<file path="src/rtl/id_pkg.sv">
// Shared decode definitions for the instruction-decode stage: opcodes, the
// predictor reset value and the control half of the ID/EX payload.
package id_pkg;

  localparam logic [4:0] OP_BR0   = 5'b01010;
  localparam logic [4:0] OP_BR1   = 5'b01011;
  localparam logic [4:0] OP_BR2   = 5'b01100;
  localparam logic [4:0] OP_LOAD  = 5'b01101;
  localparam logic [4:0] OP_STORE = 5'b01110;
  localparam logic [4:0] OP_FFT   = 5'b11000;
  localparam logic [4:0] OP_CRY0  = 5'b11001;
  localparam logic [4:0] OP_CRY1  = 5'b11010;

  // Weakly taken, so a cold predictor behaves like the old static policy.
  localparam logic [1:0] BHT_RST = 2'b10;

  typedef struct packed {
    logic [4:0] opcode;
    logic       mem_read;
    logic       mem_write;
    logic       fft;
    logic       crypto;
    logic       branch;
    logic [1:0] prediction;
  } id_ctrl_t;

  function automatic id_ctrl_t decode_ctrl(input logic [4:0] op, input logic [1:0] ctr);
    id_ctrl_t c;
    c            = '0;
    c.opcode     = op;
    c.mem_read   = (op == OP_LOAD);
    c.mem_write  = (op == OP_STORE);
    c.fft        = (op == OP_FFT);
    c.crypto     = (op == OP_CRY0) || (op == OP_CRY1);
    c.branch     = (op == OP_BR0) || (op == OP_BR1) || (op == OP_BR2);
    c.prediction = c.branch ? ctr : 2'b00;
    return c;
  endfunction

endpackage

</file>
<file path="src/rtl/id_bht.sv">
// Branch history table of 2-bit saturating counters; the lookup is a plain
// array read so a same-cycle update is only visible from the next cycle.
module id_bht
  import id_pkg::*;
#(
  parameter  int BHT_DEPTH = 16,
  localparam int BI        = $clog2(BHT_DEPTH)
) (
  input  logic          clk,
  input  logic          rst,
  input  logic [BI-1:0] lkp_idx_i,
  output logic [1:0]    lkp_ctr_o,
  input  logic          upd_valid_i,
  input  logic [BI-1:0] upd_idx_i,
  input  logic          upd_taken_i
);

  logic [1:0] ctr_q [BHT_DEPTH];

  function automatic logic [1:0] sat_step(input logic [1:0] c, input logic taken);
    if (taken) return (c == 2'b11) ? c : c + 2'b01;
    return (c == 2'b00) ? c : c - 2'b01;
  endfunction

  always_ff @(posedge clk or negedge rst) begin
    if (!rst) begin
      for (int i = 0; i < BHT_DEPTH; i++) ctr_q[i] <= BHT_RST;
    end else if (upd_valid_i) begin
      ctr_q[upd_idx_i] <= sat_step(ctr_q[upd_idx_i], upd_taken_i);
    end
  end

  assign lkp_ctr_o = ctr_q[lkp_idx_i];

endmodule

</file>
<file path="src/rtl/id_stage_p.sv">
// Instruction decode: register file with write-back bypass, load-use hazard
// detection, dynamic branch prediction and the ID/EX pipeline register.
module id_stage_p
  import id_pkg::*;
#(
  parameter  int XLEN      = 19,
  parameter  int NREG      = 8,
  parameter  int IMM_W     = 15,
  parameter  int BHT_DEPTH = 16,
  localparam int RA        = $clog2(NREG)
) (
  input  logic            clk,
  input  logic            rst,
  input  logic            if_valid,
  input  logic [XLEN-1:0] if_instr,
  input  logic [XLEN-1:0] if_pc,
  output logic            id_ready,
  input  logic            wb_we,
  input  logic [RA-1:0]   wb_rd,
  input  logic [XLEN-1:0] wb_data,
  input  logic            flush,
  input  logic            br_upd_valid,
  input  logic [XLEN-1:0] br_upd_pc,
  input  logic            br_upd_taken,
  input  logic            ex_ready,
  output logic            ex_valid,
  output logic [4:0]      ex_opcode,
  output logic [RA-1:0]   ex_rd,
  output logic [RA-1:0]   ex_rs1,
  output logic [RA-1:0]   ex_rs2,
  output logic [XLEN-1:0] ex_rs1_data,
  output logic [XLEN-1:0] ex_rs2_data,
  output logic [XLEN-1:0] ex_imm,
  output logic [XLEN-1:0] ex_pc,
  output logic            ex_mem_read,
  output logic            ex_mem_write,
  output logic            ex_fft,
  output logic            ex_crypto,
  output logic            ex_branch,
  output logic [1:0]      ex_prediction
);

  localparam int BI = $clog2(BHT_DEPTH);

  function automatic logic signed [XLEN-1:0] sext_imm(input logic [IMM_W-1:0] f);
    return $signed({{(XLEN-IMM_W){f[IMM_W-1]}}, f});
  endfunction

  logic [4:0]             if_op;
  logic [RA-1:0]          if_rd, if_rs1, if_rs2;
  logic [XLEN-1:0]        rs1_data_d, rs2_data_d;
  logic signed [XLEN-1:0] imm_d;
  logic [1:0]             bht_ctr;
  id_ctrl_t               ctrl_d;
  logic                   hazard, advance, accept, valid_d;

  logic [XLEN-1:0]        rf_q [NREG];
  logic                   valid_q;
  id_ctrl_t               ctrl_q;
  logic [RA-1:0]          rd_q, rs1_q, rs2_q;
  logic [XLEN-1:0]        rs1_data_q, rs2_data_q, pc_q;
  logic signed [XLEN-1:0] imm_q;

  // Only the index bits of the resolved PC select a counter.
  logic unused_upd_pc_hi;
  assign unused_upd_pc_hi = ^br_upd_pc[XLEN-1:BI];

  // ---- decode (combinational, IF -> ID) ----
  assign if_op  = if_instr[XLEN-1 -: 5];
  assign if_rd  = if_instr[XLEN-6 -: RA];
  assign if_rs1 = if_instr[XLEN-6-RA -: RA];
  assign if_rs2 = if_instr[XLEN-6-2*RA -: RA];
  assign imm_d  = sext_imm(if_instr[IMM_W-1:0]);

  // A write-back in the decode cycle wins over the stored register value.
  assign rs1_data_d = (wb_we && wb_rd == if_rs1) ? wb_data : rf_q[if_rs1];
  assign rs2_data_d = (wb_we && wb_rd == if_rs2) ? wb_data : rf_q[if_rs2];

  id_bht #(
    .BHT_DEPTH (BHT_DEPTH)
  ) u_bht (
    .clk         (clk),
    .rst         (rst),
    .lkp_idx_i   (if_pc[BI-1:0]),
    .lkp_ctr_o   (bht_ctr),
    .upd_valid_i (br_upd_valid),
    .upd_idx_i   (br_upd_pc[BI-1:0]),
    .upd_taken_i (br_upd_taken)
  );

  assign ctrl_d = decode_ctrl(if_op, bht_ctr);

  assign hazard   = if_valid & valid_q & ctrl_q.mem_read &
                    ((rd_q == if_rs1) | (rd_q == if_rs2));
  assign advance  = ~valid_q | ex_ready;
  assign id_ready = rst & ~flush & ~hazard & advance;
  assign accept   = if_valid & id_ready;

  always_comb begin
    valid_d = valid_q;
    if (flush)        valid_d = 1'b0;
    else if (advance) valid_d = accept;
  end

  always_ff @(posedge clk or negedge rst) begin
    if (!rst) begin
      for (int i = 0; i < NREG; i++) rf_q[i] <= '0;
    end else if (wb_we) begin
      rf_q[wb_rd] <= wb_data;
    end
  end

  // ---- ID/EX register ----
  always_ff @(posedge clk or negedge rst) begin
    if (!rst) begin
      valid_q    <= 1'b0;
      ctrl_q     <= '0;
      rd_q       <= '0;
      rs1_q      <= '0;
      rs2_q      <= '0;
      rs1_data_q <= '0;
      rs2_data_q <= '0;
      imm_q      <= '0;
      pc_q       <= '0;
    end else begin
      valid_q <= valid_d;
      if (accept) begin
        ctrl_q     <= ctrl_d;
        rd_q       <= if_rd;
        rs1_q      <= if_rs1;
        rs2_q      <= if_rs2;
        rs1_data_q <= rs1_data_d;
        rs2_data_q <= rs2_data_d;
        imm_q      <= imm_d;
        pc_q       <= if_pc;
      end
    end
  end

  assign ex_valid      = valid_q;
  assign ex_opcode     = ctrl_q.opcode;
  assign ex_rd         = rd_q;
  assign ex_rs1        = rs1_q;
  assign ex_rs2        = rs2_q;
  assign ex_rs1_data   = rs1_data_q;
  assign ex_rs2_data   = rs2_data_q;
  assign ex_imm        = imm_q;
  assign ex_pc         = pc_q;
  assign ex_mem_read   = ctrl_q.mem_read;
  assign ex_mem_write  = ctrl_q.mem_write;
  assign ex_fft        = ctrl_q.fft;
  assign ex_crypto     = ctrl_q.crypto;
  assign ex_branch     = ctrl_q.branch;
  assign ex_prediction = ctrl_q.prediction;

endmodule

</file>
<file path="config.mk">
export PLATFORM = asap7
export DESIGN_NAME = id_stage_p
export DESIGN_NICKNAME = d
export VERILOG_FILES = /design/src/rtl/id_pkg.sv /design/src/rtl/id_bht.sv /design/src/rtl/id_stage_p.sv
export SDC_FILE = /design/constraint.sdc
export NUM_CORES = 1
export LEC_CHECK = 0
export ABC_AREA = 1
export BUFFER_PORTS_ARGS = -buffer_cell BUFx2_ASAP7_75t_R
export CORE_AREA = 0.5 0.5 26.3 26.5
export CORNER = TC
export CTS_CLUSTER_DIAMETER = 20
export DETAILED_ROUTE_END_ITERATION = 12
export DIE_AREA = 0 0 26.8 27
export HOLD_SLACK_MARGIN = 12.0
export SLEW_MARGIN = 20
export SYNTH_ARGS = -nofsm -noshare
export SYNTH_HDL_FRONTEND = slang
export SYNTH_SLANG_ARGS = --single-unit
</file>
<file path="constraint.sdc">
# times in ps, capacitances in fF
create_clock -name clk -period 660 [get_ports clk]
set_input_delay 132 -clock clk [delete_from_list [all_inputs] [get_ports clk]]
set_output_delay 132 -clock clk [all_outputs]
set_load 5 [all_outputs]
</file>
==> metrics.txt, run 1 <==
beginning of the critical path=if_instr[9]; via count of the routed design=17354; number of synthesized register bits=268; Avg Synthesized Cell Area=0.131 um^2; antenna diode count=0; dominant cells by area after synthesis=DFFASRHQNx1_ASAP7_75t_R, AO21x1_ASAP7_75t_R, NOR2x1_ASAP7_75t_R; Required @ worst endpoint=528 ps; # H-tree levels=1; FILL cells=3468; maximum fanout count along the critical path=37; setup ws final=193 ps; signed area change from the synthesized netlist to the final layout=11.8%; I/O Pins=186; area occupied by multi-input gates=119 um^2; via density per instance=7.05; routed len/inst=2.34 um; post-synthesis cell type with the largest combined area=DFFASRHQNx1_ASAP7_75t_R; clock tree from TritonCTS=built; number of pins with negative max-slew slack in the final report=0; worst slack, placed=158 ps; clock latency on the worst-skew pair=89 ps; maximum vdd drop=1.78 mV; routability-driven placement congestion ratio=0.552; Post-Route WL=5760 um; share of layout cells above drive strength 1=20.7%; overall die height=27 um; number of remaining DRC errors=0; worst reg2reg setup slack=277 ps; Worst Hold Slack=45.9 ps; launch point of the worst reg-to-reg path=ex_imm[13]$_DFFE_PN0P_; placed standard-cell area=265 um^2; wire length of the first global-routing pass=8760 um; Final Hold Vio Count=0; run status=completed; die boundary width=26.8 um; commonest non-fill, non-tap cells in the layout=AO21x1_ASAP7_75t_R, DFFASRHQNx1_ASAP7_75t_R, TIEHIx1_ASAP7_75t_R; quantity of gates resized following cts=0; post-layout utilization of the core=40.8%; via count of the first global-routing pass=15682; iteration count of the initial detailed-routing pass=4; hold buffers post-CTS=0; Clock Skew=9.46 ps; most frequent standard cell in the layout excluding fill and tap cells=AO21x1_ASAP7_75t_R; Synth Instances=1860; shortest period the worst path allows=467 ps; Critical path destination=id_ready; IO Port Bufs=170; total routing resource utilization after global routing=9.44%; cell area after synthesis=243 um^2; final setup fails=0; Total Die Area=724 um^2; Achievable Freq=2.14 GHz; number of synthesis warnings=1; Crit Reg-Reg Endpoint=ex_rs2_data[3]$_DFFE_PN0P_; share of the cycle needed by the critical path after routing=70.8%; kind of capture point of the worst setup path=primary output; Yosys cell types=33; number of max-capacitance violations reported=0; Max Root-Sink Buffers=3; grt ovf=0; logic depth of the worst register-to-register path=8; Routed Antenna Nets=0; number of buffers created by CTS=17; portion of the post-synthesis area used by sequential elements=41.8%; hold crit path type=in -> async; combined flip-flop and latch cell area=102 um^2; starting utilization of the core area=36.4%; critical path startpoint category=input pin; Worst Max-Slew Pin Slew=251 ps; power density cells=5560 mW/mm^2; worst-case headroom to the max-slew limit=21.6%; CTS root buf=BUFx8_ASAP7_75t_R; HPWL after detailed placement=3840 um; Final #Nets=2298; Worst Setup Path Type=in -> out; count of buffers added by post-CTS timing repair for setup=0; area share of the largest cell type after synthesis=41.8%; maximum number of pins on one net before global-route repair=97; signal arrival time at the worst endpoint=335 ps; Leak Pwr=174 nW; sinks on the clock net=268; number of placement rows=96; area of all placed cells without fillers=272 um^2; setup TNS after final layout=0 ps; area of the core region=668 um^2; unrepaired setup endpoints after global routing=false; DR iter-0 viols=403; clock-pin slew on the worst setup and hold paths=16 ps
## through the flow
step	std cells	power [mW]
4_1_cts	2462	1.52
5_1_grt	2462	1.57
3_5_place_dp	2433	1.15
6_report	2462	1.51
3_3_place_gp	2433	1.14
2_1_floorplan	2127	1.05
## cell type report
class	instances	area share (%)
tie cells	268	4.31
repair buffers	203	5.79
clock buffers	26	2.32
well taps	241	2.58
clock inverters	3	0.118
inverters	241	3.95
flip-flops and latches	268	37.3
multi-input cells	1212	43.6
## sequential cells by signal, summed over array words and instances, names as in the netlist
signal         count
ex_valid           1
ex_rs2             2
ex_rs2_data       19
ex_crypto          1
ex_pc             19
ex_mem_read        1
ex_imm            12
ex_fft             1
ex_rs1_data       19
ex_branch          1
rf_q             152
ex_mem_write       1
ex_prediction      2
ex_opcode          5
u_bht.ctr_q       32
## worst min-delay path by stage
| stage | cells after the start | slack [ps] | end | from |
|---|---|---|---|---|
| 3_5_place_dp | 1 | 57 | ex_pc[9]$_DFFE_PN0P_ | ex_pc[9]$_DFFE_PN0P_ |
| 5_1_grt | 1 | 40 | rf_q[140]$_DFFE_PN0P_ | rst |
| 6_report | 1 | 46 | rf_q[140]$_DFFE_PN0P_ | rst |
| 4_1_cts | 1 | 44 | rf_q[140]$_DFFE_PN0P_ | rst |
| 3_3_place_gp | 1 | 56 | ex_imm[0]$_DFFE_PN0P_ | ex_imm[0]$_DFFE_PN0P_ |
| 2_1_floorplan | 1 | 55 | ex_branch$_DFFE_PN0P_ | ex_branch$_DFFE_PN0P_ |
## critical path: stages
cell and delay, ps:
BUFx3_ASAP7_75t_R 36, XNOR2x1_ASAP7_75t_R 41, OR3x1_ASAP7_75t_R 32, AO21x1_ASAP7_75t_R 26, NAND2x2_ASAP7_75t_R 19, INVx1_ASAP7_75t_R 11, BUFx2_ASAP7_75t_R 28
## cell families (layout without fill, tap and decap cells)
logic type	after synthesis	count (layout)	share of synthesized area, %
AND/OR/NAND/NOR	501	501	18.4
other	1	268	0.0180
XOR/XNOR	8	8	0.557
buffers and inverters	379	473	9.49
flip-flops	268	268	41.8
AO/OA/AOI/OAI	703	703	29.8
## where the power goes
part	internal (mW)	leakage, nW	switching [mW]	total, mW
Sequential	0.542	46.2	0.0885	0.630
Combinational	0.213	118	0.295	0.509
Clock	0.200	9.99	0.174	0.374
Total	0.954	174	0.558	1.51
## Yosys cell counts
master,instances
OR2x2_ASAP7_75t_R,2
AOI21x1_ASAP7_75t_R,86
INVx3_ASAP7_75t_R,4
INVx4_ASAP7_75t_R,1
XNOR2x1_ASAP7_75t_R,5
OAI21x1_ASAP7_75t_R,110
OA22x2_ASAP7_75t_R,18
INVx2_ASAP7_75t_R,2
OA211x2_ASAP7_75t_R,2
AND3x1_ASAP7_75t_R,9
DFFASRHQNx1_ASAP7_75t_R,268
BUFx4f_ASAP7_75t_R,3
OA21x2_ASAP7_75t_R,123
AND4x1_ASAP7_75t_R,4
AND2x2_ASAP7_75t_R,61
NAND3x1_ASAP7_75t_R,3
NOR2x1_ASAP7_75t_R,220
OAI22x1_ASAP7_75t_R,24
BUFx6f_ASAP7_75t_R,4
OR3x1_ASAP7_75t_R,11
BUFx3_ASAP7_75t_R,11
NOR2x2_ASAP7_75t_R,3
XOR2x2_ASAP7_75t_R,2
NOR3x1_ASAP7_75t_R,3
AOI211x1_ASAP7_75t_R,10
NAND2x1_ASAP7_75t_R,179
NAND2x2_ASAP7_75t_R,6
TIEHIx1_ASAP7_75t_R,1
BUFx12f_ASAP7_75t_R,9
XNOR2x2_ASAP7_75t_R,1
BUFx2_ASAP7_75t_R,111
INVx1_ASAP7_75t_R,234
AO21x1_ASAP7_75t_R,330
## layer usage
layer | part of all wire [%] | wire (um) | vias to the layer above | track usage, %
M7 | 0 | 0 | - | 0
M6 | 0 | 0 | 0 | 0
M5 | 2.3 | 134 | 0 | 1.49
M4 | 9.2 | 531 | 148 | 2.45
M3 | 50 | 2890 | 931 | 19.9
M2 | 38 | 2210 | 9849 | 22.1
M1 | - | - | 6426 | -
No activity file was read; power rests on OpenSTA's default activity.
==> run 2, diff against run 1 <==
--- a/config.mk
+++ b/config.mk
@@ -5,13 +5,13 @@
 export SDC_FILE = /design/constraint.sdc
 export NUM_CORES = 1
 export LEC_CHECK = 0
-export ABC_AREA = 1
+export ABC_AREA = 0
 export BUFFER_PORTS_ARGS = -buffer_cell BUFx2_ASAP7_75t_R
-export CORE_AREA = 0.5 0.5 26.3 26.5
+export CORE_AREA = 0.5 0.5 25.8 26
 export CORNER = TC
 export CTS_CLUSTER_DIAMETER = 20
 export DETAILED_ROUTE_END_ITERATION = 12
-export DIE_AREA = 0 0 26.8 27
+export DIE_AREA = 0 0 26.3 26.5
 export HOLD_SLACK_MARGIN = 12.0
 export SLEW_MARGIN = 20
 export SYNTH_ARGS = -nofsm -noshare
==> constraint.sdc (replaced) <==
# times in ps, capacitances in fF
create_clock -name clk -period 460 [get_ports clk]
set_input_delay 92 -clock clk [delete_from_list [all_inputs] [get_ports clk]]
set_output_delay 92 -clock clk [all_outputs]
set_load 5 [all_outputs]
==> run 2 against run 1 <==
Non-clock buffer count rose by 15. Critical endpoint unchanged. Register-to-register slack got worse by 180 ps. Largest power group unchanged. Highest routed layer unchanged. Core utilization rose by 0.79 points. Power rose by 48%.
==> metrics.txt, run 2 <==
Required @ worst endpoint=368 ps; wire length of the first global-routing pass=8480 um; Largest regs=rf_q (152), u_bht.ctr_q (32); worst-case headroom to the max-slew limit=36.6%; routability-driven placement congestion ratio=0.558; combined flip-flop and latch cell area=102 um^2; Total Die Area=697 um^2; sinks on the clock net=268; shortest period the worst path allows=393 ps; area occupied by multi-input gates=111 um^2; final setup fails=0; starting utilization of the core area=36.6%; run status=completed; Leak Pwr=174 nW; number of buffers created by CTS=18; Final Hold Vio Count=0; Worst Max-Slew Pin Slew=203 ps; Clock Skew=9.82 ps; IO Port Bufs=170; share of layout cells above drive strength 1=26.0%; cell area after synthesis=234 um^2; post-synthesis cell type with the largest combined area=DFFASRHQNx1_ASAP7_75t_R; I/O Pins=186; count of buffers added by post-CTS timing repair for setup=0; quantity of gates resized following cts=0; maximum number of pins on one net before global-route repair=115; post-layout utilization of the core=41.5%; Synth Instances=1801; combinational family with the most area after synthesis=compound AO/OA/AOI/OAI gates; overall die height=26.5 um; cell with the most instances after synthesis=DFFASRHQNx1_ASAP7_75t_R; register containing the most flip-flops in the final layout=rf_q; area of the core region=640 um^2; Routed Antenna Nets=0; number of synthesis warnings=1; HPWL after detailed placement=3550 um; clock tree from TritonCTS=built; Final #Nets=2229; most frequently used flop master after synthesis=DFFASRHQNx1_ASAP7_75t_R; commonest non-fill, non-tap cells in the layout=DFFASRHQNx1_ASAP7_75t_R, TIEHIx1_ASAP7_75t_R, AO21x1_ASAP7_75t_R; number of flip-flops in the largest register=152; routed len/inst=2.34 um; dominant cells by area after synthesis=DFFASRHQNx1_ASAP7_75t_R, OA211x2_ASAP7_75t_R, AO21x1_ASAP7_75t_R; adder and majority gate portion of the synthesized area=0%; CTS root buf=BUFx8_ASAP7_75t_R; hold buffers post-CTS=3; share of the cycle needed by the critical path after routing=85.5%; maximum fanout count along the critical path=3; post-synthesis share of cell area spent on xor and xnor gates=0.890%; grt ovf=0; via count of the routed design=17149; area share of the largest cell type after synthesis=43.4%; Yosys cell types=30; DR iter-0 viols=414; Post-Route WL=5590 um; number of remaining DRC errors=0; power density cells=8420 mW/mm^2; clock-pin slew on the worst setup and hold paths=17 ps; setup TNS after final layout=0 ps; signal arrival time at the worst endpoint=301 ps; FILL cells=3328; # H-tree levels=1; Achievable Freq=2.54 GHz; commonest cells in the netlist=DFFASRHQNx1_ASAP7_75t_R, AO21x1_ASAP7_75t_R, NAND2x1_ASAP7_75t_R; number of pins with negative max-slew slack in the final report=0; compound-cell area share of the yosys netlist=23.8%; maximum vdd drop=3.56 mV; critical path startpoint category=flip-flop; number of synthesized register bits=268; iteration count of the initial detailed-routing pass=5; kind of capture point of the worst setup path=primary output; via density per instance=7.18; Max Root-Sink Buffers=3; number of placement rows=94; antenna diode count=0; unrepaired setup endpoints after global routing=false; Worst Setup Path Type=reg -> out; number of max-capacitance violations reported=0; clock latency on the worst-skew pair=89 ps; hold crit path type=in -> reg; die boundary width=26.3 um; share of flip-flops with an asynchronous set or reset after synthesis=100%; simple-gate portion of the synthesized area=22.8%; signed area change from the synthesized netlist to the final layout=13.5%; portion of the post-synthesis area used by sequential elements=43.4%; Avg Synthesized Cell Area=0.130 um^2; total routing resource utilization after global routing=9.46%; via count of the first global-routing pass=15374
[run 2: path summary, 6_finish.rpt]
path	slack, ps	cells past startpoint	startpoint	endpoint
max	67	5	ex_imm[11]$_DFFE_PN0P_	id_ready
min	29	3	flush	ex_valid$_DFFE_PN0P_
max reg2reg	101	7	ex_imm[11]$_DFFE_PN0P_	ex_rs1_data[1]$_DFFE_PN0P_
min reg2reg	57	1	ex_rs2_data[5]$_DFFE_PN0P_	ex_rs2_data[5]$_DFFE_PN0P_
max in group asynchronous	245	5	rst	rf_q[130]$_DFFE_PN0P_
min in group asynchronous	31	3	rst	u_bht.ctr_q[3]$_DFFE_PN1P_
[run 2: area by class of cell]
cell class                 count  share of cell area [%]
clock inverter                 6                   0.236
timing repair buffer         218                    6.72
tap                          236                    2.59
multi-input combinational   1159                    41.8
clock buffer                  25                    2.57
tie                          268                    4.41
inverter                     209                    3.44
sequential                   268                    38.2
[run 2: power by group]
part           total [mW]  switching (mW)  internal (mW)
clock network       0.583           0.264          0.319
registers           0.928           0.139          0.789
logic               0.728           0.383          0.346
total                2.24           0.786           1.45
[run 2: kinds of logic (layout without fill, tap and decap cells)]
| logic type | count (synthesis) | after routing |
|---|---|---|
| buf+inv | 373 | 458 |
| flops | 268 | 268 |
| compound gates | 543 | 543 |
| xor+xnor | 13 | 13 |
| simple gates | 603 | 603 |
| other cells | 1 | 268 |
[run 2: worst max-delay path: stages, from the launching register on]
cell                     delay (ps)
DFFASRHQNx1_ASAP7_75t_R          72
XOR2x2_ASAP7_75t_R               40
AND3x1_ASAP7_75t_R               24
OA211x2_ASAP7_75t_R              35
AOI21x1_ASAP7_75t_R              11
BUFx2_ASAP7_75t_R                30
[run 2: layer usage]
metal,global-route usage [%],up-vias,wire length [um]
M1,-,6336,-
M2,22.6,9670,2150
M3,19.3,964,2720
M4,2.01,179,526
M5,2.31,0,194
M6,0,0,0
M7,0,-,0
[run 2: per-stage QoR]
step	setup WS (ps)	hold WS [ps]	power [mW]	area (um^2)	std cells
4_1_cts	61.1	24.2	2.25	265	2388
3_3_place_gp	40.6	58.1	1.66	258	2354
5_1_grt	54.6	24.2	2.31	266	2389
6_report	66.5	29.0	2.24	266	2389
2_1_floorplan	118	56.0	1.53	246	2068
3_5_place_dp	40.6	57.9	1.67	258	2354
==> run 3, diff against run 2 <==
--- a/config.mk
+++ b/config.mk
@@ -7,11 +7,11 @@
 export LEC_CHECK = 0
 export ABC_AREA = 0
 export BUFFER_PORTS_ARGS = -buffer_cell BUFx2_ASAP7_75t_R
-export CORE_AREA = 0.5 0.5 25.8 26
+export CORE_AREA = 0.5 0.5 18.4 36.4
 export CORNER = TC
 export CTS_CLUSTER_DIAMETER = 20
 export DETAILED_ROUTE_END_ITERATION = 12
-export DIE_AREA = 0 0 26.3 26.5
+export DIE_AREA = 0 0 18.9 36.9
 export HOLD_SLACK_MARGIN = 12.0
 export SLEW_MARGIN = 20
 export SYNTH_ARGS = -nofsm -noshare
==> run 3 against run 2 <==
Power fell by 3.0%. Final cell count rose by 1.4%. Register-to-register slack improved by 11 ps. First-iteration DRC count rose by 27%.
==> metrics.txt, run 3 (synthesized netlist as in run 2, its figures left out) <==
I/O Pins=186; share of the cycle needed by the critical path after routing=84.8%; number of flip-flops in the largest register=152; routability-driven placement congestion ratio=0.549; clock network fraction of design power=23.9%; IO Port Bufs=170; DR WL M4=562 um; Routed Antenna Nets=0; Worst Setup Path Type=reg -> out; unrepaired setup endpoints after global routing=false; Leak Pwr=173 nW; Total Die Area=697 um^2; via count of the first global-routing pass=14772; routed length on M3=2510 um; clock latency on the worst-skew pair=87 ps; number of instances in the placed design=2393; routed len/inst=2.25 um; final setup fails=0; number of remaining DRC errors=0; number of max-capacitance violations reported=0; share of layout cells above drive strength 1=26.2%; maximum vdd drop=2.61 mV; non-filler cells in the finished layout=2422; Worst Max-Slew Pin Slew=209 ps; number of pins with negative max-slew slack in the final report=0; sequential fraction of design power=42.8%; Max Root-Sink Buffers=3; post-layout utilization of the core=41.9%; clock-pin slew on the worst setup and hold paths=22 ps; Achievable Freq=2.56 GHz; Final #Nets=2235; shortest period the worst path allows=390 ps; worst reg2reg setup slack=112 ps; register containing the most flip-flops in the final layout=rf_q; DR iter-0 viols=524; area of all placed cells without fillers=266 um^2; die boundary width=18.9 um; total routing resource utilization after global routing=9.32%; fraction of power spent switching nets=35.8%; critical path startpoint category=flip-flop; number of placement rows=132; CTS root buf=BUFx8_ASAP7_75t_R; combinational share of power=33.3%; Largest regs=rf_q (152), u_bht.ctr_q (32); maximum number of pins on one net before global-route repair=126; signal arrival time at the worst endpoint=298 ps; starting utilization of the core area=36.9%; number of buffers created by CTS=16; area of the core region=635 um^2; Clock Skew=7.85 ps; antenna diode count=0; via count of the routed design=16907; commonest non-fill, non-tap cells in the layout=DFFASRHQNx1_ASAP7_75t_R, TIEHIx1_ASAP7_75t_R, AO21x1_ASAP7_75t_R; sinks on the clock net=268; run status=completed; count of buffers added by post-CTS timing repair for setup=0; wire length of the first global-routing pass=8290 um; Worst Hold Slack=15.6 ps; Crit Reg-Reg Endpoint=ex_prediction[0]$_DFFE_PN0P_; hold crit path type=in -> async; maximum fanout count along the critical path=3; launch point of the worst reg-to-reg path=ex_imm[12]$_DFFE_PN0P_; Required @ worst endpoint=368 ps; via density per instance=6.98; Post-Route WL=5460 um; power spent charging and discharging nets=777 uW; overall die height=36.9 um; HPWL after detailed placement=3600 um; internal power contribution=1.40 mW; # H-tree levels=1; quantity of gates resized following cts=0; worst-case headroom to the max-slew limit=34.5%; setup TNS after final layout=0 ps; logic depth of the worst register-to-register path=7; kind of capture point of the worst setup path=primary output; iteration count of the initial detailed-routing pass=4; Final Hold Vio Count=0; total routed wire length on the M2 layer=2330 um; placed standard-cell area=260 um^2; signed area change from the synthesized netlist to the final layout=13.6%; power density cells=8160 mW/mm^2; grt ovf=0; clock tree from TritonCTS=built
-- run 3: cell types whose count changed in the layout (fill, tap and decap cells not counted), sizes merged --
cell | before | now
CKINVDC | 0 | 1
BUF | 243 | 247
-- run 3: power by group through the flow --
stage	combinational [mW]	clock (mW)	sequential [mW]
4_1_cts	0.725	0.527	0.930
2_1_floorplan	0.604	0	0.923
3_3_place_gp	0.717	0	0.944
3_5_place_dp	0.723	0	0.942
6_report	0.724	0.519	0.930
5_1_grt	0.762	0.546	0.939
-- run 3: critical path, stage by stage, from the launching register on --
cell	delay (ps)
DFFASRHQNx1_ASAP7_75t_R	71
XOR2x2_ASAP7_75t_R	40
AND3x1_ASAP7_75t_R	23
OA211x2_ASAP7_75t_R	34
AOI21x1_ASAP7_75t_R	12
BUFx2_ASAP7_75t_R	30
-- run 3: per-stage QoR --
step	total power, mW	setup slack [ps]
finish	2.17	70.0
global route	2.25	59.5
CTS	2.18	68.2
detailed placement	1.67	48.8
global placement	1.66	49.8
floorplan	1.53	118
-- run 3: how the worst max path moves through the flow --
stage                                start                            to  slack, ps  cells after the start
global placement               if_instr[9]   ex_rs2_data[15]$_DFFE_PN0P_         50                      8
finish              ex_imm[13]$_DFFE_PN0P_                      id_ready         70                      5
global route        ex_imm[13]$_DFFE_PN0P_                      id_ready         60                      5
floorplan                     if_instr[10]   ex_rs1_data[10]$_DFFE_PN0P_        118                      8
detailed placement             if_instr[9]  ex_prediction[0]$_DFFE_PN0P_         49                      8
CTS                 ex_imm[13]$_DFFE_PN0P_                      id_ready         68                      5
-- run 3: final cells by class --
class	instances	area, um^2
multi-input combinational	1159	111
sequential	268	102
inverter	209	9.14
tap	264	7.70
clock inverter	7	0.889
tie	268	11.7
clock buffer	21	5.54
timing repair buffer	226	18.4
fill	3293	369
-- run 3: per-layer routing --
layer	GRT usage (%)	share of wire, %
M4	2.21	10
M5	1.13	1.1
M7	0	0
M3	18.0	46
M6	0	0
M2	24.4	43
-- run 3: what timing repair did --
item,in CTS,in global routing
hold endpoints to repair,24,0
hold buffers,1,0
setup endpoints to repair,0,0
